File: src/rtl/pa_ifu_tag_pkg.sv
// Shared definitions for the IFU tag-array access controller:
// FSM state encoding, default geometry and macro write-enable constants.
package pa_ifu_tag_pkg;

    localparam int DEF_ADDR_WIDTH = 7;
    localparam int DEF_DATA_WIDTH = 43;
    localparam int DEF_DEPTH      = 128;

    typedef enum logic {
        INV  = 1'b0,
        IDLE = 1'b1
    } tag_state_t;

    // Active-low macro WEN: all ones = no bit written, all zeros = every bit.
    localparam logic [DEF_DATA_WIDTH-1:0] WEN_ALL1 = '1;
    localparam logic [DEF_DATA_WIDTH-1:0] WEN_ALL0 = '0;

endpackage

File: src/rtl/pa_ifu_tag_inv_cnt.sv
// Invalidation sweep index counter: clears, increments, wraps, flags last.
// Ports: clk, rst (async high), clr, inc, cnt (current index), last.
module pa_ifu_tag_inv_cnt
    import pa_ifu_tag_pkg::*;
#(
    parameter int ADDR_WIDTH = DEF_ADDR_WIDTH,
    parameter int DEPTH      = DEF_DEPTH
) (
    input  logic                  clk,
    input  logic                  rst,
    input  logic                  clr,
    input  logic                  inc,
    output logic [ADDR_WIDTH-1:0] cnt,
    output logic                  last
);

    localparam logic [ADDR_WIDTH-1:0] LAST_IDX = ADDR_WIDTH'(DEPTH - 1);

    assign last = (cnt == LAST_IDX);

    always_ff @(posedge clk or posedge rst) begin
        if (rst) begin
            cnt <= '0;
        end else if (clr) begin
            cnt <= '0;
        end else if (inc) begin
            // Explicit wrap keeps non-power-of-two depths correct.
            cnt <= last ? '0 : cnt + 1'b1;
        end
    end

endmodule

File: src/rtl/pa_ifu_tag_array_ctrl.sv
// IFU tag SRAM access controller: reset/requested zero sweep, write-over-read
// arbitration, active-low macro pin generation, one-cycle read return.
// Ports: forever_cpuclk, cpurst (async high); inv_req/inv_busy;
//   wr_req/wr_idx/wr_data/wr_mask/wr_gnt; rd_req/rd_idx/rd_gnt/rd_vld/rd_data;
//   macro pins sram_a/sram_cen/sram_gwen/sram_wen/sram_d, sram_q.
// Option macro PA_IFU_TAG_RD_HOLD_EN: rd_data holds the last read result.
module pa_ifu_tag_array_ctrl
    import pa_ifu_tag_pkg::*;
#(
    parameter int ADDR_WIDTH = DEF_ADDR_WIDTH,
    parameter int DATA_WIDTH = DEF_DATA_WIDTH,
    parameter int DEPTH      = DEF_DEPTH
) (
    input  logic                  forever_cpuclk,
    input  logic                  cpurst,
    input  logic                  inv_req,
    output logic                  inv_busy,
    input  logic                  wr_req,
    input  logic [ADDR_WIDTH-1:0] wr_idx,
    input  logic [DATA_WIDTH-1:0] wr_data,
    input  logic [DATA_WIDTH-1:0] wr_mask,
    output logic                  wr_gnt,
    input  logic                  rd_req,
    input  logic [ADDR_WIDTH-1:0] rd_idx,
    output logic                  rd_gnt,
    output logic                  rd_vld,
    output logic [DATA_WIDTH-1:0] rd_data,
    output logic [ADDR_WIDTH-1:0] sram_a,
    output logic                  sram_cen,
    output logic                  sram_gwen,
    output logic [DATA_WIDTH-1:0] sram_wen,
    output logic [DATA_WIDTH-1:0] sram_d,
    input  logic [DATA_WIDTH-1:0] sram_q
);

    tag_state_t            state;
    tag_state_t            state_nxt;
    logic                  cnt_clr;
    logic                  cnt_inc;
    logic                  cnt_last;
    logic [ADDR_WIDTH-1:0] cnt;

    pa_ifu_tag_inv_cnt #(
        .ADDR_WIDTH (ADDR_WIDTH),
        .DEPTH      (DEPTH)
    ) u_inv_cnt (
        .clk  (forever_cpuclk),
        .rst  (cpurst),
        .clr  (cnt_clr),
        .inc  (cnt_inc),
        .cnt  (cnt),
        .last (cnt_last)
    );

    always_ff @(posedge forever_cpuclk or posedge cpurst) begin
        if (cpurst) begin
            state <= INV;
        end else begin
            state <= state_nxt;
        end
    end

    always_comb begin
        state_nxt = state;
        cnt_clr   = 1'b0;
        cnt_inc   = 1'b0;
        inv_busy  = 1'b0;
        wr_gnt    = 1'b0;
        rd_gnt    = 1'b0;
        sram_a    = '0;
        sram_cen  = 1'b1;
        sram_gwen = 1'b1;
        sram_wen  = '1;
        sram_d    = '0;
        unique case (state)
            INV: begin
                inv_busy  = 1'b1;
                sram_a    = cnt;
                sram_cen  = 1'b0;
                sram_gwen = 1'b0;
                sram_wen  = '0;
                cnt_inc   = 1'b1;
                if (cnt_last) begin
                    state_nxt = IDLE;
                end
            end
            IDLE: begin
                if (inv_req) begin
                    state_nxt = INV;
                    cnt_clr   = 1'b1;
                end else if (wr_req) begin
                    wr_gnt    = 1'b1;
                    sram_a    = wr_idx;
                    sram_cen  = 1'b0;
                    sram_gwen = 1'b0;
                    sram_wen  = ~wr_mask;
                    sram_d    = wr_data;
                end else if (rd_req) begin
                    rd_gnt    = 1'b1;
                    sram_a    = rd_idx;
                    sram_cen  = 1'b0;
                end
            end
            default: begin
                state_nxt = INV;
                cnt_clr   = 1'b1;
            end
        endcase
        // Keep the macro quiescent while reset is asserted; the state
        // register already sits in INV and would otherwise enable it.
        if (cpurst) begin
            sram_cen  = 1'b1;
            sram_gwen = 1'b1;
            sram_wen  = '1;
        end
    end

    always_ff @(posedge forever_cpuclk or posedge cpurst) begin
        if (cpurst) begin
            rd_vld <= 1'b0;
        end else begin
            rd_vld <= rd_gnt;
        end
    end

`ifdef PA_IFU_TAG_RD_HOLD_EN
    logic [DATA_WIDTH-1:0] hold_q;

    always_ff @(posedge forever_cpuclk or posedge cpurst) begin
        if (cpurst) begin
            hold_q <= '0;
        end else if (rd_vld) begin
            hold_q <= sram_q;
        end
    end

    // Bypass in the return cycle so latency matches the unheld build.
    assign rd_data = rd_vld ? sram_q : hold_q;
`else
    assign rd_data = sram_q;
`endif

endmodule
File: config.mk
export PLATFORM = ihp-sg13g2
export DESIGN_NAME = pa_ifu_tag_array_ctrl
export DESIGN_NICKNAME = d
export VERILOG_FILES = /design/src/rtl/pa_ifu_tag_pkg.sv /design/src/rtl/pa_ifu_tag_inv_cnt.sv /design/src/rtl/pa_ifu_tag_array_ctrl.sv
export SDC_FILE = /design/constraint.sdc
export NUM_CORES = 1
export LEC_CHECK = 0
export BUFFER_PORTS_ARGS = -buffer_cell sg13g2_buf_2
export CAP_MARGIN = 20
export CORE_MARGIN = 24
export CORE_UTILIZATION = 32
export DETAILED_ROUTE_END_ITERATION = 8
export GPL_ROUTABILITY_DRIVEN = 1
export PLACE_DENSITY = 0.95
export SYNTH_ARGS = -nofsm -noshare
export SYNTH_HDL_FRONTEND = slang
export SYNTH_SLANG_ARGS = --single-unit
File: constraint.sdc
create_clock -name forever_cpuclk -period 2.3 [get_ports forever_cpuclk]
set_input_delay 0.46 -clock forever_cpuclk [delete_from_list [all_inputs] [get_ports forever_cpuclk]]
set_output_delay 0.46 -clock forever_cpuclk [all_outputs]
set_load 0.01 [all_outputs]
# Word level (Yosys, flattened, before mapping)
# Index checks and enable logic that the tools add are counted.
# classes
n_reduce_logical,0
n_eq_ne,2
addsub,1
n_shift,0
n_div,0
n_mux,36
order_cmp,0
multipliers,0
bitwise_logic,2
# ops
operator,count
43-bit 2-to-1 mux,6
43-bit case mux with 2 select lines,1
43-bit NOT,1
7-bit 2-to-1 mux,6
1-bit 2-to-1 mux,19
7-bit case mux with 2 select lines,1
"7-bit by 1-bit adder with 7-bit output, second input constant",1
"7-bit == test, second input constant",1
1-bit case mux with 2 select lines,3
"2-bit by 1-bit != test with 1-bit output, second input constant",1
1-bit NOT,1
# totals
regBits,9
elab_cells,44
ram_bits,0
n_memories,0
mem_bits_ro,0
out_inout_bits,142
latch_bits,0

# Longest topological paths before layout
# Gate-level depths: netlist of run 1.
# logic_depth
word_depth,5
mapped_depth,6
depth_no_buf,3

# Modules after synthesis
# From an unflattened synthesis of run 1, not the netlist that was laid out.
# unflattened
hier_cells,223
area_unflattened_um2,2465.8
# by_module_without_submodules
mod,area_per_inst_um2,instances,cells_each
pa_ifu_tag_array_ctrl,1856.1,1,189
pa_ifu_tag_inv_cnt,609.6,1,34

# Least setup slack after synthesis of run 1
# OpenSTA, ideal clock, no wires.
# synth_timing
kind,input to output
start,input wr_req
end,output sram_d[33]
path_slack_ns,0.894
t_arrival_ns,0.946
stages,5
path_buffers,2
required_ns,1.840
path_cell_list,buf_8 > nand3b_1 > inv_4 > buf_8 > and2_1
# synth_between
elab_chain_len,3
# synth_lines
item,line_no,text
"start, declared",pa_ifu_tag_array_ctrl.sv:18,"input logic wr_req,"
43-bit 2-to-1 mux,pa_ifu_tag_array_ctrl.sv:91,end else if (wr_req) begin
43-bit 2-to-1 mux,pa_ifu_tag_array_ctrl.sv:88,if (inv_req) begin
43-bit 2-to-1 mux,pa_ifu_tag_array_ctrl.sv:75,unique case (state)
"end, declared",pa_ifu_tag_array_ctrl.sv:32,"output logic [DATA_WIDTH-1:0] sram_d,"
# No other way between the ends.

# Final worst setup path of run 1
# layout_timing
start,input inv_req
end,output sram_wen[25]
# layout_between
elab_chain_len,3
# layout_lines
item,line_no,text
"start, declared",pa_ifu_tag_array_ctrl.sv:16,"input logic inv_req,"
43-bit 2-to-1 mux,pa_ifu_tag_array_ctrl.sv:88,
43-bit case mux with 2 select lines,pa_ifu_tag_array_ctrl.sv:75,
43-bit 2-to-1 mux,pa_ifu_tag_array_ctrl.sv:111,if (cpurst) begin
"end, declared",pa_ifu_tag_array_ctrl.sv:31,"output logic [DATA_WIDTH-1:0] sram_wen,"
# No other way between the ends.

==> impl_results.md, run 1 <==
* Final hold violation count at 0
* First drt pass iteration count at 4
* Aggregate routed wire length at 12450 um
* P&R area growth vs syn at 57.83%
* Crit path required time at 1840 ps
* Overflow after GRT at 0
* Total via count in the routed design at 2070
* Layout filler cell count at 446
* Setup bufs post-CTS at 0
* Die Footprint at 18620 um^2
* Count of input and output buffers at 203
* Post-DR wirelength/cell at 31.28 um
* Tapcells inserted at 0
* Flip-flop and latch count after synthesis at 9
* Width of the die at 136.5 um
* Weighted congestion reported at the end of routability-driven placement at 0.6051
* Via count of the first global-routing pass at 2081
* Number of remaining DRC errors at 0
* Max-fanout violation count at 0
* Post-Synthesis Cells at 226
* Total power divided by cell area at 104.7 nW/um^2
* Final clock skew at 2.137 ps
* Slew @ Worst Pin at 303.6 ps
* Status: completed
* Top-level I/O count at 290
* CP Data Arrival Time at 1420 ps
* Area of the placeable core at 7345 um^2
* Clock sink count at 9
* Clock transition time at the flip-flop clock pins of the worst setup and hold paths at 40 ps
* Post-synth net total at 374
* Max-Cap Viols at 0
* Final clock period utilization by the worst path at 81.66%
* Share of final-layout standard cells stronger than drive strength 1 at 53.27%
* Nets at 547
* Clock tree from TritonCTS: built
* Final Max Tran Viols at 0
* Unrepaired setup endpoints after global routing: false
* Initial antenna violation count at 0
* Multi-input gate area in the final layout at 1379 um^2
* Quantity of hold-fixing buffers added after cts at 0
* Worst-Skew Late Latency at 160 ps
* Critical path start-end classification: primary input to output port
* N_diodes at 0
* Kind of start point of the critical path: primary input
* Number of distinct library cells after synthesis at 26
* Buffer depth of the longest clock path at 2
* First-pass GRT wire length at 16620 um
* Hold WC Path Type: flip-flop to flip-flop
* Post-route setup TNS at 0 ps
* Static Leakage at 242.9 nW
* Worst IR drop on VDD at 0.8827 mV
* Drt via density at 5.201
* Rel. slew slack at 87.89%
* Overall Power at 0.4136 mW
* Die Y at 136.5 um
* Global router's overall resource usage at 8.421%
* Post-detail-place hpwl at 11410 um
* Critical path endpoint category: output port
* Setup Viol. Count Final at 0
* Avg Synthesized Cell Area at 11.08 um^2
* Initial cell density of the core at 34.09%
* TritonCTS buffer count at 3
* Residual antenna-violating net count after detailed routing at 0
* Placement Rows at 22
* Achievable clock frequency at 532.5 MHz
* Yosys warning count at 1
* Post-CTS Resized at 0
* Worst Path Max Fanout at 8
* Pin count of the biggest net entering global routing at 9
* Sequential area share after synthesis at 17.61%
* Clock period minus worst slack at 1878 ps
* Buffer type at the clock tree root: sg13g2_buf_4
* Number of DRC markers in iteration 0 at 84
* Deepest level of the CTS H-tree at 1
* Reg area at 440.9 um^2
* Post-synthesis instance area at 2504 um^2
==> Yosys cell counts <==
master	instances	area [um^2]
sg13g2_o21ai_1	52	471.7
sg13g2_buf_1	48	348.4
sg13g2_and2_1	45	408.2
sg13g2_nand3_1	20	181.4
sg13g2_buf_8	11	259.5
sg13g2_nand2_1	11	79.83
sg13g2_dfrbpq_1	9	440.9
sg13g2_inv_1	6	32.66
sg13g2_a21o_1	4	50.80
sg13g2_a21oi_1	2	18.14
sg13g2_buf_2	2	18.14
sg13g2_nor2_1	2	14.52
sg13g2_buf_4	1	14.52
sg13g2_inv_4	1	10.89
sg13g2_mux2_1	1	18.14
sg13g2_nand2b_1	1	9.072
sg13g2_nand2b_2	1	14.52
sg13g2_nand3b_1	1	12.70
sg13g2_nand4_1	1	10.89
sg13g2_nor2b_1	1	9.072
sg13g2_nor2b_2	1	12.70
sg13g2_nor3_1	1	9.072
sg13g2_nor3_2	1	16.33
sg13g2_or3_1	1	12.70
sg13g2_or3_2	1	14.52
sg13g2_xnor2_1	1	14.52
==> worst paths after layout <==
path / from / end / slack (ps) / depth (start not counted)
max: inv_req / sram_wen[25] / 420 / 7
min: u_inv_cnt.cnt[2] / u_inv_cnt.cnt[2] / 330 / 1
max reg2reg: state / u_inv_cnt.cnt[3] / 1250 / 5
min reg2reg: u_inv_cnt.cnt[2] / u_inv_cnt.cnt[2] / 330 / 1
max in group asynchronous: cpurst / u_inv_cnt.cnt[6] / 1470 / 3
min in group asynchronous: cpurst / state / 550 / 2
==> cells by family (layout without fill, tap and decap cells) <==
group                     after synthesis  after routing  synth area share (%)
and+or+nand+nor                        88             88                 32.17
buffers and inverters                  69            241                 27.32
AOI/OAI and AO/OA                      58             58                 21.59
DFF                                     9              9                 17.61
xor gates and xnor gates                1              1                0.5797
muxes                                   1              1                0.7246
==> placed cells by master, fill, tap and decap left out <==
cell	instances
sg13g2_inv_1	7
sg13g2_and2_1	45
sg13g2_xnor2_1	1
sg13g2_nand3b_1	1
sg13g2_a21oi_1	2
sg13g2_buf_4	3
sg13g2_nand2b_1	1
sg13g2_nor2b_2	1
sg13g2_nand4_1	1
sg13g2_nand3_1	20
sg13g2_mux2_1	1
sg13g2_nand2b_2	1
sg13g2_buf_1	26
sg13g2_or3_1	1
sg13g2_inv_4	1
sg13g2_nor3_2	1
sg13g2_or3_2	1
sg13g2_buf_2	204
sg13g2_o21ai_1	52
sg13g2_dfrbpq_1	9
sg13g2_nor2_1	2
sg13g2_nand2_1	11
sg13g2_a21o_1	4
sg13g2_nor3_1	1
sg13g2_nor2b_1	1
==> metal layers <==
metal / vias to the layer above / wire length [um] / track usage (%)
Metal1: 1051 / - / -
Metal2: 976 / 8457 / 25.15
Metal3: 43 / 3824 / 10.20
Metal4: 0 / 168 / 0.1514
Metal5: - / 0 / 0
==> stage by stage <==
stage               utilization [%]  hold slack, ps  setup WS [ps]  std cells  area, um^2
finish                        53.80           330.1          421.9        398        3952
global route                  53.80           356.2          325.9        398        3952
global placement              53.14           315.2          476.5        394        3903
detailed placement            53.14           321.1          428.2        394        3903
floorplan                         -           291.5          893.5        226        2504
CTS                           53.80           331.8          427.7        398        3952
==> registers in the layout (all words and copies together), names as in the netlist <==
register       flops
rd_vld             1
u_inv_cnt.cnt      7
state              1
==> cell type report <==
type	instances	share of cell area, %
timing repair buffer	230	51.61
multi-input combinational	148	34.89
sequential	9	11.16
clock buffer	3	1.102
inverter	7	1.102
clock inverter	1	0.1377
==> power by group <==
part	total [mW]	switching [mW]	internal [mW]
clock network	0.0829	0.0337	0.0490
logic	0.127	0.0557	0.0709
registers	0.204	0	0.204
==> worst max-delay path, cell delays in order <==
cell and delay [ps]:
sg13g2_buf_2 70, sg13g2_nand2b_1 110, sg13g2_a21oi_1 210, sg13g2_buf_1 200
sg13g2_buf_1 190, sg13g2_o21ai_1 80, sg13g2_buf_2 100
(Power assumes the default switching activity.)
==> run 2: changes to the inputs <==
--- a/config.mk
+++ b/config.mk
@@ -8,10 +8,10 @@
 export BUFFER_PORTS_ARGS = -buffer_cell sg13g2_buf_2
 export CAP_MARGIN = 20
 export CORE_MARGIN = 24
-export CORE_UTILIZATION = 32
+export CORE_UTILIZATION = 27
 export DETAILED_ROUTE_END_ITERATION = 8
 export GPL_ROUTABILITY_DRIVEN = 1
-export PLACE_DENSITY = 0.95
+export PLACE_DENSITY = 0.88
 export SYNTH_ARGS = -nofsm -noshare
 export SYNTH_HDL_FRONTEND = slang
 export SYNTH_SLANG_ARGS = --single-unit
==> constraint.sdc (replaced) <==
create_clock -name forever_cpuclk -period 1.56 [get_ports forever_cpuclk]
set_input_delay 0.312 -clock forever_cpuclk [delete_from_list [all_inputs] [get_ports forever_cpuclk]]
set_output_delay 0.312 -clock forever_cpuclk [all_outputs]
set_load 0.01 [all_outputs]
==> run 2 against run 1 <==
Sequential cell count is the same. Hold slack gained 0.71 ps. Cell count grew 2.0%. Sequential power grew 48%. Die area grew 12%.
==> impl_results.md, run 2 (synthesis gave the netlist of run 1 again) <==
* Status: completed
* CP max stage delay at 130 ps
* Routing usage on Metal2 at 23.91%
* Clock sink count at 9
* Top-level I/O count at 290
* Die Y at 144.3 um
* Buffer type at the clock tree root: sg13g2_buf_4
* Pin count of the biggest net entering global routing at 9
* Largest delay contributor family on the critical path: buffers and inverters
* Achievable clock frequency at 676.8 MHz
* Setup Viol. Count Final at 0
* Net switching power of the design at 0.1384 mW
* R2r startpoint: state
* Setup bufs post-CTS at 0
* Crit path required time at 1250 ps
* Post-detail-place hpwl at 12110 um
* Most Crowded Layer GR: Metal2
* Number of DRC markers in iteration 0 at 94
* Internal power summed over all cells at 0.4852 mW
* Worst-Skew Late Latency at 170 ps
* Total power divided by cell area at 152.9 nW/um^2
* Weighted congestion reported at the end of routability-driven placement at 0.6112
* Worst hold path stage count at 2
* Cell repeated most along the worst path: sg13g2_buf_2
* Critical path depth at 9
* Metal4 demand-to-capacity share in global routing at 0.04284%
* Reg-to-reg slack, setup at 600 ps
* Count of input and output buffers at 203
* Share of final-layout standard cells stronger than drive strength 1 at 54.19%
* Max-fanout violation count at 0
* Leading cell type in the layout, fill and taps excluded: sg13g2_buf_2
* First drt pass iteration count at 4
* Endpoint of the worst register-to-register path: u_inv_cnt.cnt[6]
* Combinational power share at 31.6%
* Via count of the first global-routing pass at 2160
* Max-Cap Viols at 0
* First-pass GRT wire length at 18500 um
* Static Leakage at 315.0 nW
* Metal4 WL post-DR at 394 um
* Total placed cells including tap cells at 402
* Critical-path cell with the highest stage delay: sg13g2_buf_4
* Clock transition time at the flip-flop clock pins of the worst setup and hold paths at 40 ps
* Crit path buf inv count at 6
* Instance area after placement at 4021 um^2
* Critical path start-end classification: primary input to output port
* Critical-path cell list: buf_2 -> nand2b_1 -> a21oi_1 -> buf_8 -> buf_8 -> buf_2 -> buf_4 -> o21ai_1 -> buf_2
* Registers with the highest flip-flop counts: u_inv_cnt.cnt x7, rd_vld x1, state x1
* Clock tree from TritonCTS: built
* Kind of start point of the critical path: primary input
* Worst Setup SP: inv_req
* Sw Share at 22.18%
* Metal3 Use GR at 10.40%
* Post-route setup TNS at 0 ps
* Global router's overall resource usage at 8.186%
* Worst setup path endpoint: sram_wen[11]
* WL Metal3 at 4477 um
* Quantity of hold-fixing buffers added after cts at 0
* Buffer depth of the longest clock path at 2
* Post-DR wirelength/cell at 32.67 um
* Slew @ Worst Pin at 233.9 ps
* CP Data Arrival Time at 1170 ps
* Cell count of the worst reg-to-reg path at 4
* P&R area growth vs syn at 62.97%
* N_diodes at 0
* Unrepaired setup endpoints after global routing: false
* Final hold violation count at 0
* Routed length on Metal2 at 8393 um
* TritonCTS buffer count at 3
* Worst IR drop on VDD at 3.766 mV
* Final Max Tran Viols at 0
* Residual antenna-violating net count after detailed routing at 0
* Drt via density at 5.153
* Rel. slew slack at 90.67%
* Final clock skew at 1.577 ps
* Max FFs per register at 7
* Number of remaining DRC errors at 0
* Tapcells inserted at 0
* Overall Power at 0.6239 mW
* Initial antenna violation count at 0
* Hold WC Path Type: flip-flop to flip-flop
* Leading cell types in the layout, fill and taps excluded: 206 x sg13g2_buf_2, 52 x sg13g2_o21ai_1, 45 x sg13g2_and2_1
* Post-route non-filler standard cell count at 406
* Total via count in the routed design at 2092
* Clock period minus worst slack at 1478 ps
* Top register by number of flip-flops: u_inv_cnt.cnt
* Post-Layout Inst Area at 4081 um^2
* Aggregate routed wire length at 13270 um
* Final core utilization at 46.85%
* Area of the placeable core at 8709 um^2
* Share of total power in sequential cells at 48.2%
* Critical path endpoint category: output port
* Initial cell density of the core at 28.75%
* Deepest level of the CTS H-tree at 1
* Clock network fraction of total power at 20.2%
* Worst Path Max Fanout at 8
* Die Footprint at 20820 um^2
* Final clock period utilization by the worst path at 94.72%
* Width of the die at 144.3 um
* Post-CTS Resized at 0
* Placement Rows at 24
* Nets at 555
* Overflow after GRT at 0
==> run 2: cell types whose count changed in the layout (fill, tap and decap cells not counted), sizes merged <==
cell,delta
buf,+8
==> run 2: worst min-delay path, cell delays in order, from the launching register on <==
cell and delay (ps):
sg13g2_dfrbpq_1 200, sg13g2_nand2_1 40, sg13g2_o21ai_1 50
==> run 2: through the flow <==
stage          worst slack (ps)  hold slack (ps)
2_1_floorplan             449.5            291.5
3_3_place_gp              175.6            308.3
3_5_place_dp              14.95            320.7
4_1_cts                   10.14            332.8
5_1_grt                   7.150            354.4
6_report                  82.44            330.8
==> run 2: layout make-up <==
cell class                 instances  area (um^2)
sequential                         9        440.9
clock inverter                     1        5.443
inverter                           7        43.55
fill                             570         4629
multi-input combinational        148         1383
timing repair buffer             238         2165
clock buffer                       3        43.55
==> run 2: how the worst min path moves through the flow <==
stage	startpoint	end	slack (ps)
2_1_floorplan	u_inv_cnt.cnt[4]	u_inv_cnt.cnt[4]	290
6_report	u_inv_cnt.cnt[4]	u_inv_cnt.cnt[4]	330
3_3_place_gp	u_inv_cnt.cnt[4]	u_inv_cnt.cnt[4]	310
3_5_place_dp	u_inv_cnt.cnt[4]	u_inv_cnt.cnt[4]	320
4_1_cts	u_inv_cnt.cnt[4]	u_inv_cnt.cnt[4]	330
5_1_grt	u_inv_cnt.cnt[4]	u_inv_cnt.cnt[4]	350
==> run 2: power groups by stage <==
| stage | registers [mW] | logic, mW | clock network, mW |
|---|---|---|---|
| after floorplan | 0.304 | 0.0924 | 0 |
| after global placement | 0.304 | 0.190 | 0 |
| after detailed placement | 0.304 | 0.196 | 0 |
| after CTS | 0.301 | 0.197 | 0.127 |
| after global routing | 0.300 | 0.214 | 0.139 |
| final | 0.301 | 0.197 | 0.126 |
==> run 2: per-layer routing <==
layer / vias up / share of wire (%)
Metal5: - / 0
Metal4: 0 / 3.0
Metal3: 56 / 34
Metal2: 970 / 63
Metal1: 1066 / -
==> run 3: changes to the inputs <==
--- a/config.mk
+++ b/config.mk
@@ -11,6 +11,7 @@
 export CORE_UTILIZATION = 27
 export DETAILED_ROUTE_END_ITERATION = 8
 export GPL_ROUTABILITY_DRIVEN = 1
+export GPL_TIMING_DRIVEN = 0
 export PLACE_DENSITY = 0.88
 export SYNTH_ARGS = -nofsm -noshare
 export SYNTH_HDL_FRONTEND = slang
==> run 3 against run 2 <==
Combinational power is 44% higher. Hold slack lost 3.9 ps. Clock power about the same. Cell count is 22% higher. Wire length grew 27%. Sequential cell count is the same. Fmax fell by 1.1%. First-iteration DRC count up 17%. Non-clock buffer count is 91 higher. Register-to-register slack lost 40 ps. Clock-buffer cell count is the same.
==> impl_results.md, run 3 (synthesis gave the netlist of run 1 again) <==
* Residual antenna-violating net count after detailed routing at 0
* Drt via density at 5.113
* CP max stage delay at 170 ps
* Slew @ Worst Pin at 231.6 ps
* Post-route non-filler standard cell count at 497
* Quantity of hold-fixing buffers added after cts at 0
* Share of final-layout standard cells stronger than drive strength 1 at 57.34%
* Post-Layout Inst Area at 4988 um^2
* Worst Path Max Fanout at 8
* Final Max Tran Viols at 0
* Tapcells inserted at 0
* Nets at 646
* Instance area after placement at 4857 um^2
* Number of DRC markers in iteration 0 at 110
* Clock period minus worst slack at 1494 ps
* Initial cell density of the core at 28.75%
* Width of the die at 144.3 um
* Critical path start-end classification: primary input to output port
* Achievable clock frequency at 669.5 MHz
* Buffer type at the clock tree root: sg13g2_buf_4
* Pin count of the biggest net entering global routing at 9
* Global router's overall resource usage at 10.42%
* Critical-path cell with the highest stage delay: sg13g2_nand3b_1
* Post-detail-place hpwl at 15620 um
* Leading cell types in the layout, fill and taps excluded: 262 x sg13g2_buf_2, 53 x sg13g2_buf_1, 52 x sg13g2_o21ai_1
* First-pass GRT wire length at 23170 um
* TritonCTS buffer count at 3
* Post-DR wirelength/cell at 33.96 um
* N_diodes at 0
* Registers with the highest flip-flop counts: u_inv_cnt.cnt x7, rd_vld x1, state x1
* Crit path buf inv count at 7
* Die Footprint at 20820 um^2
* Leading cell type in the layout, fill and taps excluded: sg13g2_buf_2
* Number of remaining DRC errors at 0
* Largest delay contributor family on the critical path: buffers and inverters
* Final core utilization at 57.27%
* First drt pass iteration count at 7
* Critical path endpoint category: output port
* Status: completed
* Cell repeated most along the worst path: sg13g2_buf_1
* Static Leakage at 273.6 nW
* Final hold violation count at 0
* Worst-Skew Late Latency at 170 ps
* Metal3 Use GR at 12.75%
* Total power divided by cell area at 142.2 nW/um^2
* Crit path required time at 1250 ps
* Setup Viol. Count Final at 0
* Weighted congestion reported at the end of routability-driven placement at 0.6280
* Final clock period utilization by the worst path at 95.74%
* Clock sink count at 9
* Routing usage on Metal2 at 30.83%
* Final clock skew at 1.748 ps
* Aggregate routed wire length at 16880 um
* Count of input and output buffers at 245
* CP Data Arrival Time at 1180 ps
* P&R area growth vs syn at 99.20%
* Die Y at 144.3 um
* Placement Rows at 24
* Most Crowded Layer GR: Metal2
* Top register by number of flip-flops: u_inv_cnt.cnt
* Area of the placeable core at 8709 um^2
* Max FFs per register at 7
* Worst slack after detailed placement at -80.85 ps
* Unrepaired setup endpoints after global routing: false
* Via count of the first global-routing pass at 2493
* Initial antenna violation count at 0
* Hold WC Path Type: flip-flop to flip-flop
* Critical-path cell list: buf_8 -> buf_2 -> nand3b_1 -> buf_1 -> buf_1 -> buf_1 -> buf_1 -> o21ai_1 -> a21o_1 -> buf_2
* Buffer depth of the longest clock path at 2
* Worst IR drop on VDD at 3.732 mV
* Minimum setup slack in the final design at 66.45 ps
* Clock tree from TritonCTS: built
* Kind of start point of the critical path: primary input
* Total placed cells including tap cells at 489
* Overflow after GRT at 0
* Top-level I/O count at 290
* Max-Cap Viols at 0
* Metal4 demand-to-capacity share in global routing at 0.2999%
* Total via count in the routed design at 2541
* Layout filler cell count at 526
* Rel. slew slack at 90.76%
* Deepest level of the CTS H-tree at 1
* Max-fanout violation count at 0
* Clock transition time at the flip-flop clock pins of the worst setup and hold paths at 40 ps
[run 3: power by group]
part / switching [mW] / internal (mW)
clock network: 0.0522 / 0.0724
registers: 0 / 0.301
logic: 0.123 / 0.161
total: 0.175 / 0.534
[run 3: layout make-up]
cell class,count,area [um^2],share of cell area [%]
inverters,7,45.36,0.9094
flip-flops and latches,9,440.9,8.840
multi-input cells,148,1379,27.65
clock buffers,3,43.55,0.8730
clock inverters,1,5.443,0.1091
plain buffers,62,649.6,13.02
repair buffers,267,2424,48.60
[run 3: final timing paths]
kind / from / to / slack (ps) / cells past startpoint
worst min register to register: u_inv_cnt.cnt[4] / u_inv_cnt.cnt[4] / 330 / 2
worst min-delay path: u_inv_cnt.cnt[4] / u_inv_cnt.cnt[4] / 330 / 2
max in group asynchronous: cpurst / state / 870 / 3
worst max-delay path: wr_req / sram_a[3] / 70 / 10
min in group asynchronous: cpurst / u_inv_cnt.cnt[4] / 390 / 2
worst max register to register: state / u_inv_cnt.cnt[6] / 560 / 5
[run 3: worst reg2reg max path, stage by stage, from the launching register on]
cell,delay (ps)
sg13g2_dfrbpq_1,190
sg13g2_buf_8,80
sg13g2_buf_2,110
sg13g2_nand2b_2,170
sg13g2_nor3_2,140
sg13g2_mux2_1,190
[run 3: layer usage]
layer,wire length [um],vias to the layer above
Metal5,0,-
Metal4,531,0
Metal3,5531,98
Metal2,10820,1190
Metal1,-,1253
[run 3: what timing repair did]
action                                  CTS  global route
pin swaps                                 1             1
endpoints found under the setup margin   71            74
setup buffers                             4             0
gates resized for setup                   4            17
[run 3: through the flow]
step / total power [mW] / hold WS [ps] / setup TNS (ps)
after global routing: 0.7433 / 358.9 / 0
after global placement: 0.5756 / 309.4 / 0
after detailed placement: 0.5858 / 320.0 / -1814
final: 0.7095 / 326.9 / 0
after CTS: 0.7119 / 331.1 / 0
after floorplan: 0.3964 / 291.5 / 0
